$ cat config.mk
export PLATFORM = ihp-sg13g2
export DESIGN_NAME = fetch_stage
export DESIGN_NICKNAME = d
export VERILOG_FILES = /design/src/rtl/fetch_pkg.sv /design/src/rtl/fetch_ifid_reg.sv /design/src/rtl/fetch_stage.sv
export SDC_FILE = /design/constraint.sdc
export NUM_CORES = 1
export LEC_CHECK = 0
export ABC_CLOCK_PERIOD_IN_PS = 9450
export BUFFER_PORTS_ARGS = -buffer_cell sg13g2_buf_4
export CAP_MARGIN = 5
export CORE_MARGIN = 24
export CORE_UTILIZATION = 44
export CTS_CLUSTER_SIZE = 4
export DETAILED_ROUTE_END_ITERATION = 10
export PLACE_DENSITY_LB_ADDON = 0.25
export SLEW_MARGIN = 10
export SYNTH_ARGS = -nofsm -noshare
export SYNTH_HDL_FRONTEND = slang
export SYNTH_SLANG_ARGS = --single-unit
$ cat constraint.sdc
create_clock -name clk -period 9.45 [get_ports clk]
set_input_delay 2.835 -clock clk [delete_from_list [all_inputs] [get_ports clk]]
set_output_delay 2.835 -clock clk [all_outputs]
set_load 0.03 [all_outputs]
$ cat src/rtl/fetch_pkg.sv
// Shared definitions for the instruction fetch stage: data width, NOP encoding, FSM states.
package fetch_pkg;

  localparam int XLEN = 32;
  localparam logic [XLEN-1:0] NOP_INSTR = 32'h0000_0013;

  typedef enum logic [1:0] {
    ST_BOOT = 2'd0,
    ST_RUN  = 2'd1,
    ST_HALT = 2'd2
  } fetch_state_e;

endpackage

$ cat src/rtl/fetch_ifid_reg.sv
// IF/ID pipeline register: load captures a new entry, flush drops the valid bit.
module fetch_ifid_reg
  import fetch_pkg::*;
(
  input  logic            clk,
  input  logic            rst,
  input  logic            load,
  input  logic            flush,
  input  logic [XLEN-1:0] instr_in,
  input  logic [XLEN-1:0] pc_in,
  input  logic [XLEN-1:0] pc_plus4_in,
  output logic            valid,
  output logic [XLEN-1:0] instr,
  output logic [XLEN-1:0] pc,
  output logic [XLEN-1:0] pc_plus4
);

  logic            valid_q, valid_d;
  logic [XLEN-1:0] instr_q, instr_d;
  logic [XLEN-1:0] pc_q, pc_d;
  logic [XLEN-1:0] pc_plus4_q, pc_plus4_d;

  // A flush only clears valid; the payload is left as-is so it reads stable.
  always_comb begin
    valid_d    = valid_q;
    instr_d    = instr_q;
    pc_d       = pc_q;
    pc_plus4_d = pc_plus4_q;
    if (load) begin
      valid_d    = 1'b1;
      instr_d    = instr_in;
      pc_d       = pc_in;
      pc_plus4_d = pc_plus4_in;
    end else if (flush) begin
      valid_d = 1'b0;
    end
  end

  always_ff @(posedge clk or posedge rst) begin
    if (rst) begin
      valid_q    <= 1'b0;
      instr_q    <= NOP_INSTR;
      pc_q       <= '0;
      pc_plus4_q <= '0;
    end else begin
      valid_q    <= valid_d;
      instr_q    <= instr_d;
      pc_q       <= pc_d;
      pc_plus4_q <= pc_plus4_d;
    end
  end

  assign valid    = valid_q;
  assign instr    = instr_q;
  assign pc       = pc_q;
  assign pc_plus4 = pc_plus4_q;

endmodule

$ cat src/rtl/fetch_stage.sv
// Instruction fetch stage: PC register, BOOT/RUN/HALT control, redirect handling, IF/ID register.
module fetch_stage
  import fetch_pkg::*;
#(
  parameter int              DEPTH    = 256,
  parameter int              ADDR_W   = $clog2(DEPTH),
  parameter logic [XLEN-1:0] RESET_PC = 32'h0000_0000
) (
  input  logic              clk,
  input  logic              rst,
  output logic [ADDR_W-1:0] imem_addr,
  input  logic [XLEN-1:0]   imem_rd,
  input  logic              redirect_valid,
  input  logic [XLEN-1:0]   redirect_pc,
  input  logic              halt_req,
  input  logic              id_ready,
  output logic              id_valid,
  output logic [XLEN-1:0]   id_instr,
  output logic [XLEN-1:0]   id_pc,
  output logic [XLEN-1:0]   id_pc_plus4,
  output logic              fetch_misalign,
  output logic [XLEN-1:0]   fetch_count
);

  fetch_state_e    state_q, state_d;
  logic [XLEN-1:0] pc_q, pc_d;
  logic            misalign_q, misalign_d;
  logic [XLEN-1:0] count_q, count_d;

  logic            advance;
  logic            redirect_take;
  logic            redirect_aligned;
  logic            flush;
  logic [XLEN-1:0] pc_plus4;

  assign pc_plus4         = pc_q + 32'd4;
  assign redirect_take    = redirect_valid && (state_q != ST_BOOT);
  assign redirect_aligned = (redirect_pc[1:0] == 2'b00);
  assign advance          = (state_q == ST_RUN) && !redirect_valid && (!id_valid || id_ready);
  // Drop the entry on a redirect, or when decode consumes it and nothing replaces it.
  assign flush            = redirect_take || (id_valid && id_ready && !advance);

  always_comb begin
    state_d    = state_q;
    pc_d       = pc_q;
    misalign_d = misalign_q;
    count_d    = count_q;
    if (advance) begin
      pc_d    = pc_plus4;
      count_d = count_q + 32'd1;
    end
    unique case (state_q)
      ST_BOOT: state_d = ST_RUN;
      ST_RUN, ST_HALT: begin
        if (redirect_take) begin
          if (redirect_aligned) begin
            pc_d    = redirect_pc;
            state_d = halt_req ? ST_HALT : ST_RUN;
          end else begin
            misalign_d = 1'b1;
            state_d    = ST_HALT;
          end
        end else if (state_q == ST_RUN && halt_req) begin
          state_d = ST_HALT;
        end
      end
      default: state_d = ST_BOOT;
    endcase
  end

  always_ff @(posedge clk or posedge rst) begin
    if (rst) begin
      state_q    <= ST_BOOT;
      pc_q       <= RESET_PC;
      misalign_q <= 1'b0;
      count_q    <= '0;
    end else begin
      state_q    <= state_d;
      pc_q       <= pc_d;
      misalign_q <= misalign_d;
      count_q    <= count_d;
    end
  end

  fetch_ifid_reg u_ifid (
    .clk         (clk),
    .rst         (rst),
    .load        (advance),
    .flush       (flush),
    .instr_in    (imem_rd),
    .pc_in       (pc_q),
    .pc_plus4_in (pc_plus4),
    .valid       (id_valid),
    .instr       (id_instr),
    .pc          (id_pc),
    .pc_plus4    (id_pc_plus4)
  );

  assign imem_addr      = pc_q[ADDR_W+1:2];
  assign fetch_misalign = misalign_q;
  assign fetch_count    = count_q;

endmodule

==> qor.csv, run 1 <==
stage,metric,value,unit
outcome,status,"finished, violations left",
outcome,failing checks,fanout limit,
sta,fmax,233.9,MHz
placement,PortBufs,202,
detailed_routing,Detailed Routing Iterations Pass 1,4,
cts,Hold Buf Count CTS,0,
synthesis,"FF+latch count, synth",158,
synthesis,sequential share of the synthesized area,56.69,%
pwr,Peak supply drop,1.632,mV
sta,Final Hold Fails,0,
min_path,Min-Delay Startpoint,u_ifid.instr[1],
detailed_routing,# DRC,0,
detailed_routing,via count,5717,
setup_path,CP Launch Point,rst,
sta,crit share post-route,45.24,%
cts,Max clock buf depth,3,
detailed_routing,Via density,5.986,
placement,dpl cells,904,
detailed_routing,Post-DRT Antenna Nets,0,
floorplan,Starting Density,45.69,%
layout,Fill cells,1493,
sta,count of pins over their slew limit,0,
global_route,first-pass GRT wire length,45480,um
global_route,largest net degree at the start of global routing,17,
cts,Post-CTS Resized,0,
layout,Final nets,1024,
synthesis,"Distinct cells, synth",34,
global_route,initial antenna violation count,0,
floorplan,core area,0.02988,mm2
synthesis,Mapped Cells,699,
setup_path,CP Launch Type,primary input,
placement,placed inst area,0.01641,mm2
layout,fraction of layout cells with a size suffix above 1,27.54,%
setup_path,Worst Reg2Reg Path Length in Cells,7,
sta,"Setup violations, final",0,
cts,Num CTS Buffers,49,
synthesis,YS warnings,1,
pwr,total leakage power,901.7,nW
setup_path,"reg-to-reg slack, setup",7390,ps
cts,CTS tree,built,
detailed_routing,DR WL/cell,31.37,um
detailed_routing,routed wl Metal3,13660,um
global_route,global route overflow,0,
synthesis,Mean Syn Cell Area,19.53,um2
synthesis,mapped cell area,0.01365,mm2
pwr,Cell Pwr Density,162.7,mW/mm2
run,maxcap violations,0,
floorplan,Die Area,0.05025,mm2
setup_path,Crit Path Max Fanout,8,
cts,postcts setup bufs,0,
synthesis,Synth top area share,56.69,%
layout,post-route cell area,0.01793,mm2
sta,Setup WS post-layout,5175,ps
layout,area grow syn2layout,31.30,%
cts,H-Tree Depth,5,
sta,RSZ-0062 raised after global routing,false,
sta,Worst-Margin Slew,543.6,ps
setup_path,CP required,9640,ps
min_path,Hold Crit Class,reg -> reg,
floorplan,Tap Cells,0,
placement,Setup WS pre-CTS,4761,ps
floorplan,die width,224.2,um
synthesis,Yosys top cell by area,dfrbpq_1,
detailed_routing,WL Metal2,15840,um
floorplan,site row count,45,
cts,CTS sink cnt,158,
sta,max-fanout violation count,1,
setup_path,worst r2r src,pc_q[2],
cts,Worst-path clk slew,20,ps
placement,gpl congestion,0.5628,
floorplan,die span in y,224.2,um
floorplan,Boundary Pins,207,
min_path,hold endpoint,u_ifid.instr[1],
cts,latest clock arrival within the worst-skew pair,370,ps
layout,n_diodes,0,
setup_path,kind of critical path,in -> async,
sta,worst rel slew slack,78.32,%
synthesis,top post-synthesis cells by area,"dfrbpq_1, mux2_1, xnor2_1",
detailed_routing,DRT iter0 DRCs,294,
setup_path,CP endpoint kind,asynchronous set/reset pin,
sta,Final Critical Period,4275,ps
sta,Max Clock Skew,5.921,ps
global_route,GRT Resource Usage Total,7.929,%
detailed_routing,WL final,29960,um
detailed_routing,Metal4 wire length,452,um
global_route,vias in the first global route,6232,
min_path,worst hold stages,2,
setup_path,Worst Path Arrival,4470,ps
layout,final std cells w/o fill,955,
cts,CTS Root Cell,buf_8,
synthesis,top_reg_cell synth,dfrbpq_1,
placement,dpl hpwl,24280,um
setup_path,r2r endpoint,u_ifid.pc_plus4[27],
sta,setup_tns,0,ps
power by group:
group          switching, mW  total, mW  internal (mW)
Sequential             0.137       1.39           1.25
Clock                  0.221      0.724          0.502
Combinational          0.427      0.802          0.374
stage by stage:
stage | utilization (%) | power (mW) | hold WS [ps]
after floorplan | - | 1.875 | 262.5
after global placement | 54.92 | 2.195 | 272.6
after detailed placement | 54.92 | 2.212 | 281.3
after CTS | 59.99 | 2.940 | 288.2
after global routing | 59.99 | 3.044 | 300.4
final | 59.99 | 2.917 | 285.2
worst max-delay path by stage:
stage	end	cells after the start	slack, ps
floorplan	fetch_count[0]	1	3720
global placement	u_ifid.pc_plus4[27]	8	4860
detailed placement	pc_q[25]	8	4760
CTS	pc_q[25]	8	5140
global route	pc_q[25]	8	5040
finish	u_ifid.pc[27]	8	5180
Yosys cell counts, types with 2 or more instances:
cell and count:
nor3_1 20, nand4_1 19, xnor2_1 55, nor4_1 13, a22oi_1 3, inv_1 24
nand3_1 22, nor2_1 26, buf_1 21, nand2_1 84, xor2_1 24, buf_8 5
buf_4 7, a21o_1 7, or2_1 6, o21ai_1 66, mux2_1 57, and3_1 2
a21oi_1 6, nor4_2 6, buf_2 35, nor3_2 3, or3_1 3, and4_1 7
dfrbpq_1 158, nand3b_1 3, and2_1 10
area by class of cell:
cell class	instances	area, um2	share of cell area, %
multi-input combinational	448	5086	28.37
sequential	158	7740	43.18
inverter	24	130.6	0.7287
tie	4	29.03	0.1619
timing repair buffer	270	3426	19.11
clock inverter	2	10.89	0.06073
clock buffer	49	1504	8.391
layer usage:
metal | up-vias | part of all wire, % | GRT usage, %
Metal5 | - | 0.0033 | 0
Metal4 | 2 | 1.5 | 0.2500
Metal3 | 74 | 46 | 12.89
Metal2 | 2648 | 53 | 19.27
Metal1 | 2993 | - | -
critical path, cell delays in order:
cell and delay, ps:
buf_4 60, inv_1 150, buf_1 200, buf_1 240
buf_1 240, buf_1 230, buf_1 250, buf_1 250
layout by cell type (no fill, tap or decap), drive strengths merged, types with 3 or more instances in the layout:
cell,Yosys,final
and4,7,7
mux2,57,57
nor4,19,19
xor2,24,24
nor3,23,23
buf,68,319
o21ai,66,66
nor2,26,26
nand3,22,22
a22oi,3,3
a21oi,6,6
and2,10,10
dfrbpq,158,158
a21o,7,7
nand3b,3,3
nand2,84,84
or2,6,6
inv,24,26
xnor2,55,55
nand4,19,19
or3,4,4
tielo,1,4
registers in the layout, summed over array words and instances, names as in the netlist:
signal / cells
state_q: 2
fetch_count: 32
pc_q: 30
u_ifid.instr: 32
u_ifid.pc_plus4: 30
u_ifid.valid: 1
u_ifid.pc: 30
fetch_misalign: 1
kinds of logic after synthesis:
group	Yosys count	share of synthesized area [%]
simple gates	229	15.50
xor+xnor	79	8.399
other cells	1	0.05316
compound gates	83	5.780
flops	158	56.69
mux	57	7.575
buf+inv	92	6.007
Power figures use the tool's default switching activity.
==> inputs of run 2 (changes only) <==
--- a/config.mk
+++ b/config.mk
@@ -5,7 +5,7 @@
 export SDC_FILE = /design/constraint.sdc
 export NUM_CORES = 1
 export LEC_CHECK = 0
-export ABC_CLOCK_PERIOD_IN_PS = 9450
+export ABC_CLOCK_PERIOD_IN_PS = 4400
 export BUFFER_PORTS_ARGS = -buffer_cell sg13g2_buf_4
 export CAP_MARGIN = 5
 export CORE_MARGIN = 24
==> constraint.sdc (replaced) <==
create_clock -name clk -period 4.4 [get_ports clk]
set_input_delay 1.32 -clock clk [delete_from_list [all_inputs] [get_ports clk]]
set_output_delay 1.32 -clock clk [all_outputs]
set_load 0.03 [all_outputs]
==> qor.csv, run 2 (synthesis gave the netlist of run 1 again) <==
stage,metric,value,unit
pwr,Combinational Power Share,27.5,%
layout,Fill cells,1479,
floorplan,Starting Density,45.69,%
global_route,vias in the first global route,6186,
sta,count of pins over their slew limit,0,
pwr,Switching Share,27.02,%
sta,Final Hold Fails,0,
global_route,initial antenna violation count,0,
cts,Worst-path clk slew,30,ps
floorplan,die width,224.2,um
setup_path,CP endpoint kind,flip-flop,
layout,final core utilization,60.12,%
pwr,P_sw,1.696,mW
detailed_routing,Post-DRT Antenna Nets,0,
sta,RSZ-0062 raised after global routing,false,
setup_path,"Top cell by count, worst path",buf_1,
placement,PortBufs,202,
global_route,largest net degree at the start of global routing,17,
setup_path,max incr delay on CP,260,ps
cts,Hold Buf Count CTS,0,
cts,CTS sink cnt,158,
setup_path,slowest cell on the critical path,buf_1,
pwr,Cell Pwr Density,349.2,mW/mm2
detailed_routing,Via density,5.950,
pwr,sequential share of power,47.7,%
min_path,Hold Crit Class,reg -> reg,
layout,area occupied by registers,0.007740,mm2
layout,area grow syn2layout,31.59,%
floorplan,Tap Cells,0,
cts,postcts setup bufs,0,
setup_path,Worst Path Buf+Inv,6,
setup_path,r2r endpoint,u_ifid.pc_plus4[27],
sta,fmax,371.3,MHz
setup_path,Crit path max-delay family,buffers and inverters,
pwr,Clk network pwr share,24.8,%
layout,fraction of layout cells with a size suffix above 1,27.60,%
detailed_routing,DR WL/cell,31.54,um
floorplan,Boundary Pins,207,
run,maxcap violations,0,
cts,H-Tree Depth,5,
layout,area taken by multi-input logic gates,0.005086,mm2
detailed_routing,# DRC,0,
layout,n_diodes,0,
setup_path,Worst Reg2Reg Path Length in Cells,6,
sta,max-fanout violation count,1,
cts,CTS tree,built,
sta,crit share post-route,61.21,%
sta,Worst-Margin Slew,581.5,ps
placement,dpl hpwl,24100,um
global_route,GRT Resource Usage Total,7.986,%
sta,Setup WS post-layout,1707,ps
setup_path,CP Launch Point,id_ready,
cts,CTS Root Cell,buf_8,
cts,Max clock buf depth,3,
detailed_routing,WL Metal2,16040,um
detailed_routing,Detailed Routing Iterations Pass 1,4,
outcome,status,"finished, violations left",
sta,Final Critical Period,2693,ps
cts,Num CTS Buffers,49,
pwr,Peak supply drop,5.679,mV
cts,Post-CTS Resized,0,
floorplan,site row count,45,
sta,setup_tns,0,ps
setup_path,worst r2r src,pc_q[5],
setup_path,crit path capture,u_ifid.instr[26],
floorplan,Die Area,0.05025,mm2
placement,Setup WS pre-CTS,1331,ps
cts,latest clock arrival within the worst-skew pair,370,ps
layout,most frequent cells in the layout,"buf_4, dfrbpq_1, nand2_1, buf_1, o21ai_1",
sta,Max Clock Skew,6.634,ps
layout,Final nets,1029,
global_route,first-pass GRT wire length,45830,um
pwr,total leakage power,900.0,nW
setup_path,"Critical Path, Cell by Cell",buf_4 > nor2b_2 > or3_2 > buf_1 > buf_2 > buf_1 > buf_1 > buf_1 > mux2_1,
floorplan,core area,0.02988,mm2
detailed_routing,via count,5712,
sta,"Setup violations, final",0,
pwr,overall power,6.275,mW
global_route,global route overflow,0,
setup_path,"reg-to-reg slack, setup",2370,ps
setup_path,CP Launch Type,primary input,
outcome,failing checks,fanout limit,
floorplan,die span in y,224.2,um
placement,gpl congestion,0.5691,
setup_path,Worst Path Arrival,2950,ps
detailed_routing,Metal4 wire length,521,um
setup_path,kind of critical path,in -> reg,
detailed_routing,DRT iter0 DRCs,263,
layout,"commonest non-fill, non-tap cell in the layout",buf_4,
pwr,Pint,4.578,mW
setup_path,Crit Path Max Fanout,8,
setup_path,CP required,4650,ps
detailed_routing,routed wl Metal3,13720,um
sta,worst rel slew slack,76.81,%
setup_path,WP depth,9,
detailed_routing,WL final,30280,um
[run 2: how the worst min path moves through the flow]
stage	from	endpoint	slack, ps	cells past startpoint
floorplan	u_ifid.instr[0]	u_ifid.instr[0]	260	2
global placement	fetch_count[31]	fetch_count[31]	270	1
detailed placement	fetch_count[31]	fetch_count[31]	270	1
CTS	fetch_count[31]	fetch_count[31]	280	1
global route	fetch_count[31]	fetch_count[31]	290	1
finish	fetch_count[31]	fetch_count[31]	280	1
[run 2: cell type report]
cell class	count	area share [%]
sequential	158	43.08
timing repair buffer	275	19.29
clock inverter	2	0.06059
tie	4	0.1616
multi-input combinational	448	28.31
inverter	24	0.7271
clock buffer	49	8.372
[run 2: routing by layer]
| layer | track usage, % | vias up | share of wire (%) |
|---|---|---|---|
| Metal5 | 0 | - | 0 |
| Metal4 | 0.3103 | 0 | 1.7 |
| Metal3 | 12.87 | 62 | 45 |
| Metal2 | 19.49 | 2650 | 53 |
| Metal1 | - | 3000 | - |
[run 2: worst register-to-register path, stage by stage, from the launching register on]
cell and delay (ps):
dfrbpq_1 270, nand4_1 370, nor4_1 560, buf_1 260, nand4_1 170, xor2_1 150, o21ai_1 110
[run 2: power by group through the flow]
stage | clock network [mW] | logic [mW] | registers (mW)
finish | 1.56 | 1.72 | 2.99
global route | 1.65 | 1.85 | 3.05
CTS | 1.58 | 1.75 | 3.00
detailed placement | 0 | 1.74 | 3.01
global placement | 0 | 1.71 | 3.00
floorplan | 0 | 0.779 | 3.25
[run 2: metrics by stage]
| stage | cell area, um2 | std cells | hold slack, ps |
|---|---|---|---|
| floorplan | 13680 | 702 | 262.5 |
| global placement | 16450 | 909 | 272.1 |
| detailed placement | 16450 | 909 | 274.4 |
| CTS | 17970 | 960 | 280.4 |
| global route | 17970 | 960 | 287.7 |
| finish | 17970 | 960 | 278.7 |
==> inputs of run 3 (changes only) <==
--- a/config.mk
+++ b/config.mk
@@ -5,7 +5,7 @@
 export SDC_FILE = /design/constraint.sdc
 export NUM_CORES = 1
 export LEC_CHECK = 0
-export ABC_CLOCK_PERIOD_IN_PS = 4400
+export ABC_CLOCK_PERIOD_IN_PS = 2400
 export BUFFER_PORTS_ARGS = -buffer_cell sg13g2_buf_4
 export CAP_MARGIN = 5
 export CORE_MARGIN = 24
==> constraint.sdc (replaced) <==
create_clock -name clk -period 2.4 [get_ports clk]
set_input_delay 0.72 -clock clk [delete_from_list [all_inputs] [get_ports clk]]
set_output_delay 0.72 -clock clk [all_outputs]
set_load 0.03 [all_outputs]
==> qor.csv, run 3 (synthesis gave the netlist of run 1 again) <==
stage,metric,value,unit
cts,CTS tree,built,
floorplan,Starting Density,45.69,%
global_route,Metal3 usage,12.44,%
min_path,hold endpoint,fetch_count[31],
pwr,Cell Pwr Density,636.9,mW/mm2
placement,gpl congestion,0.5825,
setup_path,Worst Path Arrival,1990,ps
floorplan,core area,0.02988,mm2
min_path,Min-Delay Startpoint,fetch_count[31],
sta,"Setup violations, final",0,
cts,Hold Buf Count CTS,0,
setup_path,kind of critical path,reg -> reg,
placement,PortBufs,202,
cts,Post-CTS Resized,0,
detailed_routing,WL final,30070,um
floorplan,site row count,45,
layout,n_diodes,0,
global_route,largest net degree at the start of global routing,17,
setup_path,CP endpoint kind,flip-flop,
cts,Worst-path clk slew,30,ps
run,maxcap violations,0,
layout,"commonest non-fill, non-tap cell in the layout",buf_4,
pwr,Pint,8.405,mW
global_route,initial antenna violation count,0,
sta,RSZ-0062 raised after global routing,false,
sta,Max Clock Skew,4.776,ps
global_route,Metal2 Track Usage GR,19.87,%
cts,CTS Root Cell,buf_8,
layout,Fill cells,1485,
setup_path,"reg-to-reg slack, setup",640,ps
outcome,failing checks,fanout limit,
setup_path,r2r endpoint,u_ifid.pc_plus4[27],
pwr,Switching Share,26.93,%
cts,Max clock buf depth,3,
pwr,sequential share of power,47.6,%
detailed_routing,# DRC,0,
layout,Final nets,1038,
floorplan,Boundary Pins,207,
sta,fmax,566.8,MHz
sta,Worst-Margin Slew,489.1,ps
cts,postcts setup bufs,0,
global_route,vias in the first global route,6159,
pwr,Combinational Power Share,27.7,%
layout,post-route cell area,0.01806,mm2
sta,Final Hold Fails,0,
cts,Num CTS Buffers,49,
global_route,GRT Resource Usage Total,7.904,%
setup_path,CP required,2630,ps
setup_path,worst r2r src,pc_q[3],
detailed_routing,DR WL/cell,31.04,um
sta,Setup WS post-layout,635.8,ps
detailed_routing,DRT iter0 DRCs,211,
floorplan,die span in y,224.2,um
sta,Final Critical Period,1764,ps
setup_path,Crit Path Max Fanout,8,
placement,placed inst area,0.01655,mm2
detailed_routing,Via density,5.978,
sta,count of pins over their slew limit,0,
global_route,GR Util Metal4,0.1121,%
layout,fraction of layout cells with a size suffix above 1,28.17,%
layout,area grow syn2layout,32.28,%
cts,CTS sink cnt,158,
floorplan,Die Area,0.05025,mm2
placement,dpl hpwl,24150,um
global_route,global route overflow,0,
floorplan,Tap Cells,0,
pwr,total leakage power,892.2,nW
detailed_routing,via count,5793,
sta,worst rel slew slack,80.49,%
pwr,P_sw,3.097,mW
detailed_routing,Post-DRT Antenna Nets,0,
global_route,first-pass GRT wire length,45630,um
min_path,Hold Crit Class,reg -> reg,
cts,H-Tree Depth,5,
sta,setup_tns,0,ps
outcome,status,"finished, violations left",
setup_path,Worst Reg2Reg Path Length in Cells,7,
pwr,Clk network pwr share,24.7,%
cts,latest clock arrival within the worst-skew pair,370,ps
pwr,Peak supply drop,12.01,mV
layout,area taken by multi-input logic gates,0.005086,mm2
detailed_routing,Detailed Routing Iterations Pass 1,4,
min_path,worst hold stages,1,
layout,most frequent cells in the layout,"buf_4, dfrbpq_1, nand2_1, buf_1, o21ai_1",
sta,hold slack,278.8,ps
global_route,GR peak layer,Metal2,
floorplan,die width,224.2,um
sta,crit share post-route,73.51,%
placement,Setup WS pre-CTS,346.6,ps
pwr,overall power,11.50,mW
sta,max-fanout violation count,1,
setup_path,CP Launch Point,pc_q[3],
layout,area occupied by registers,0.007740,mm2
setup_path,CP Launch Type,flip-flop,
-- run 3: changes by cell type in the layout (fill, tap and decap cells not counted), sizes merged --
cell | previous run | this run
buf | 324 | 333
-- run 3: worst max-delay path: stages (launching register included) --
cell and delay, ps:
dfrbpq_1 270, nand4_1 160, buf_1 170, nor4_1 390
buf_2 220, nand4_1 140, xor2_1 140, o21ai_1 120
-- run 3: area by class of cell --
cell class	instances	area share, %
flip-flops and latches	158	42.86
multi-input cells	448	28.16
repair buffers	284	19.70
tie cells	4	0.1607
clock buffers	49	8.328
clock inverters	2	0.06028
inverters	24	0.7334
-- run 3: through the flow --
stage | util, % | cells
after floorplan | - | 702
after global placement | 55.37 | 918
after detailed placement | 55.37 | 918
after CTS | 60.44 | 969
after global routing | 60.44 | 969
final | 60.44 | 969
-- run 3: power groups by stage --
stage	Sequential (mW)	Combinational (mW)	Clock [mW]
CTS	5.48	3.24	2.88
global route	5.58	3.42	3.01
finish	5.47	3.19	2.84
global placement	5.47	3.17	0
floorplan	5.93	1.43	0
detailed placement	5.51	3.22	0
-- run 3: routing by layer --
metal   vias to the layer above  wire [um]
Metal2                     2692      16270
Metal5                        -          0
Metal1                     3019          -
Metal4                        0        407
Metal3                       82      13400
-- run 3: worst max path at each step --
stage,end,slack (ps),cells after the start
after floorplan,fetch_count[0],100,1
after global placement,pc_q[20],410,8
after detailed placement,pc_q[17],350,8
after CTS,u_ifid.pc_plus4[27],590,7
after global routing,pc_q[26],470,7
final,u_ifid.pc_plus4[27],640,7
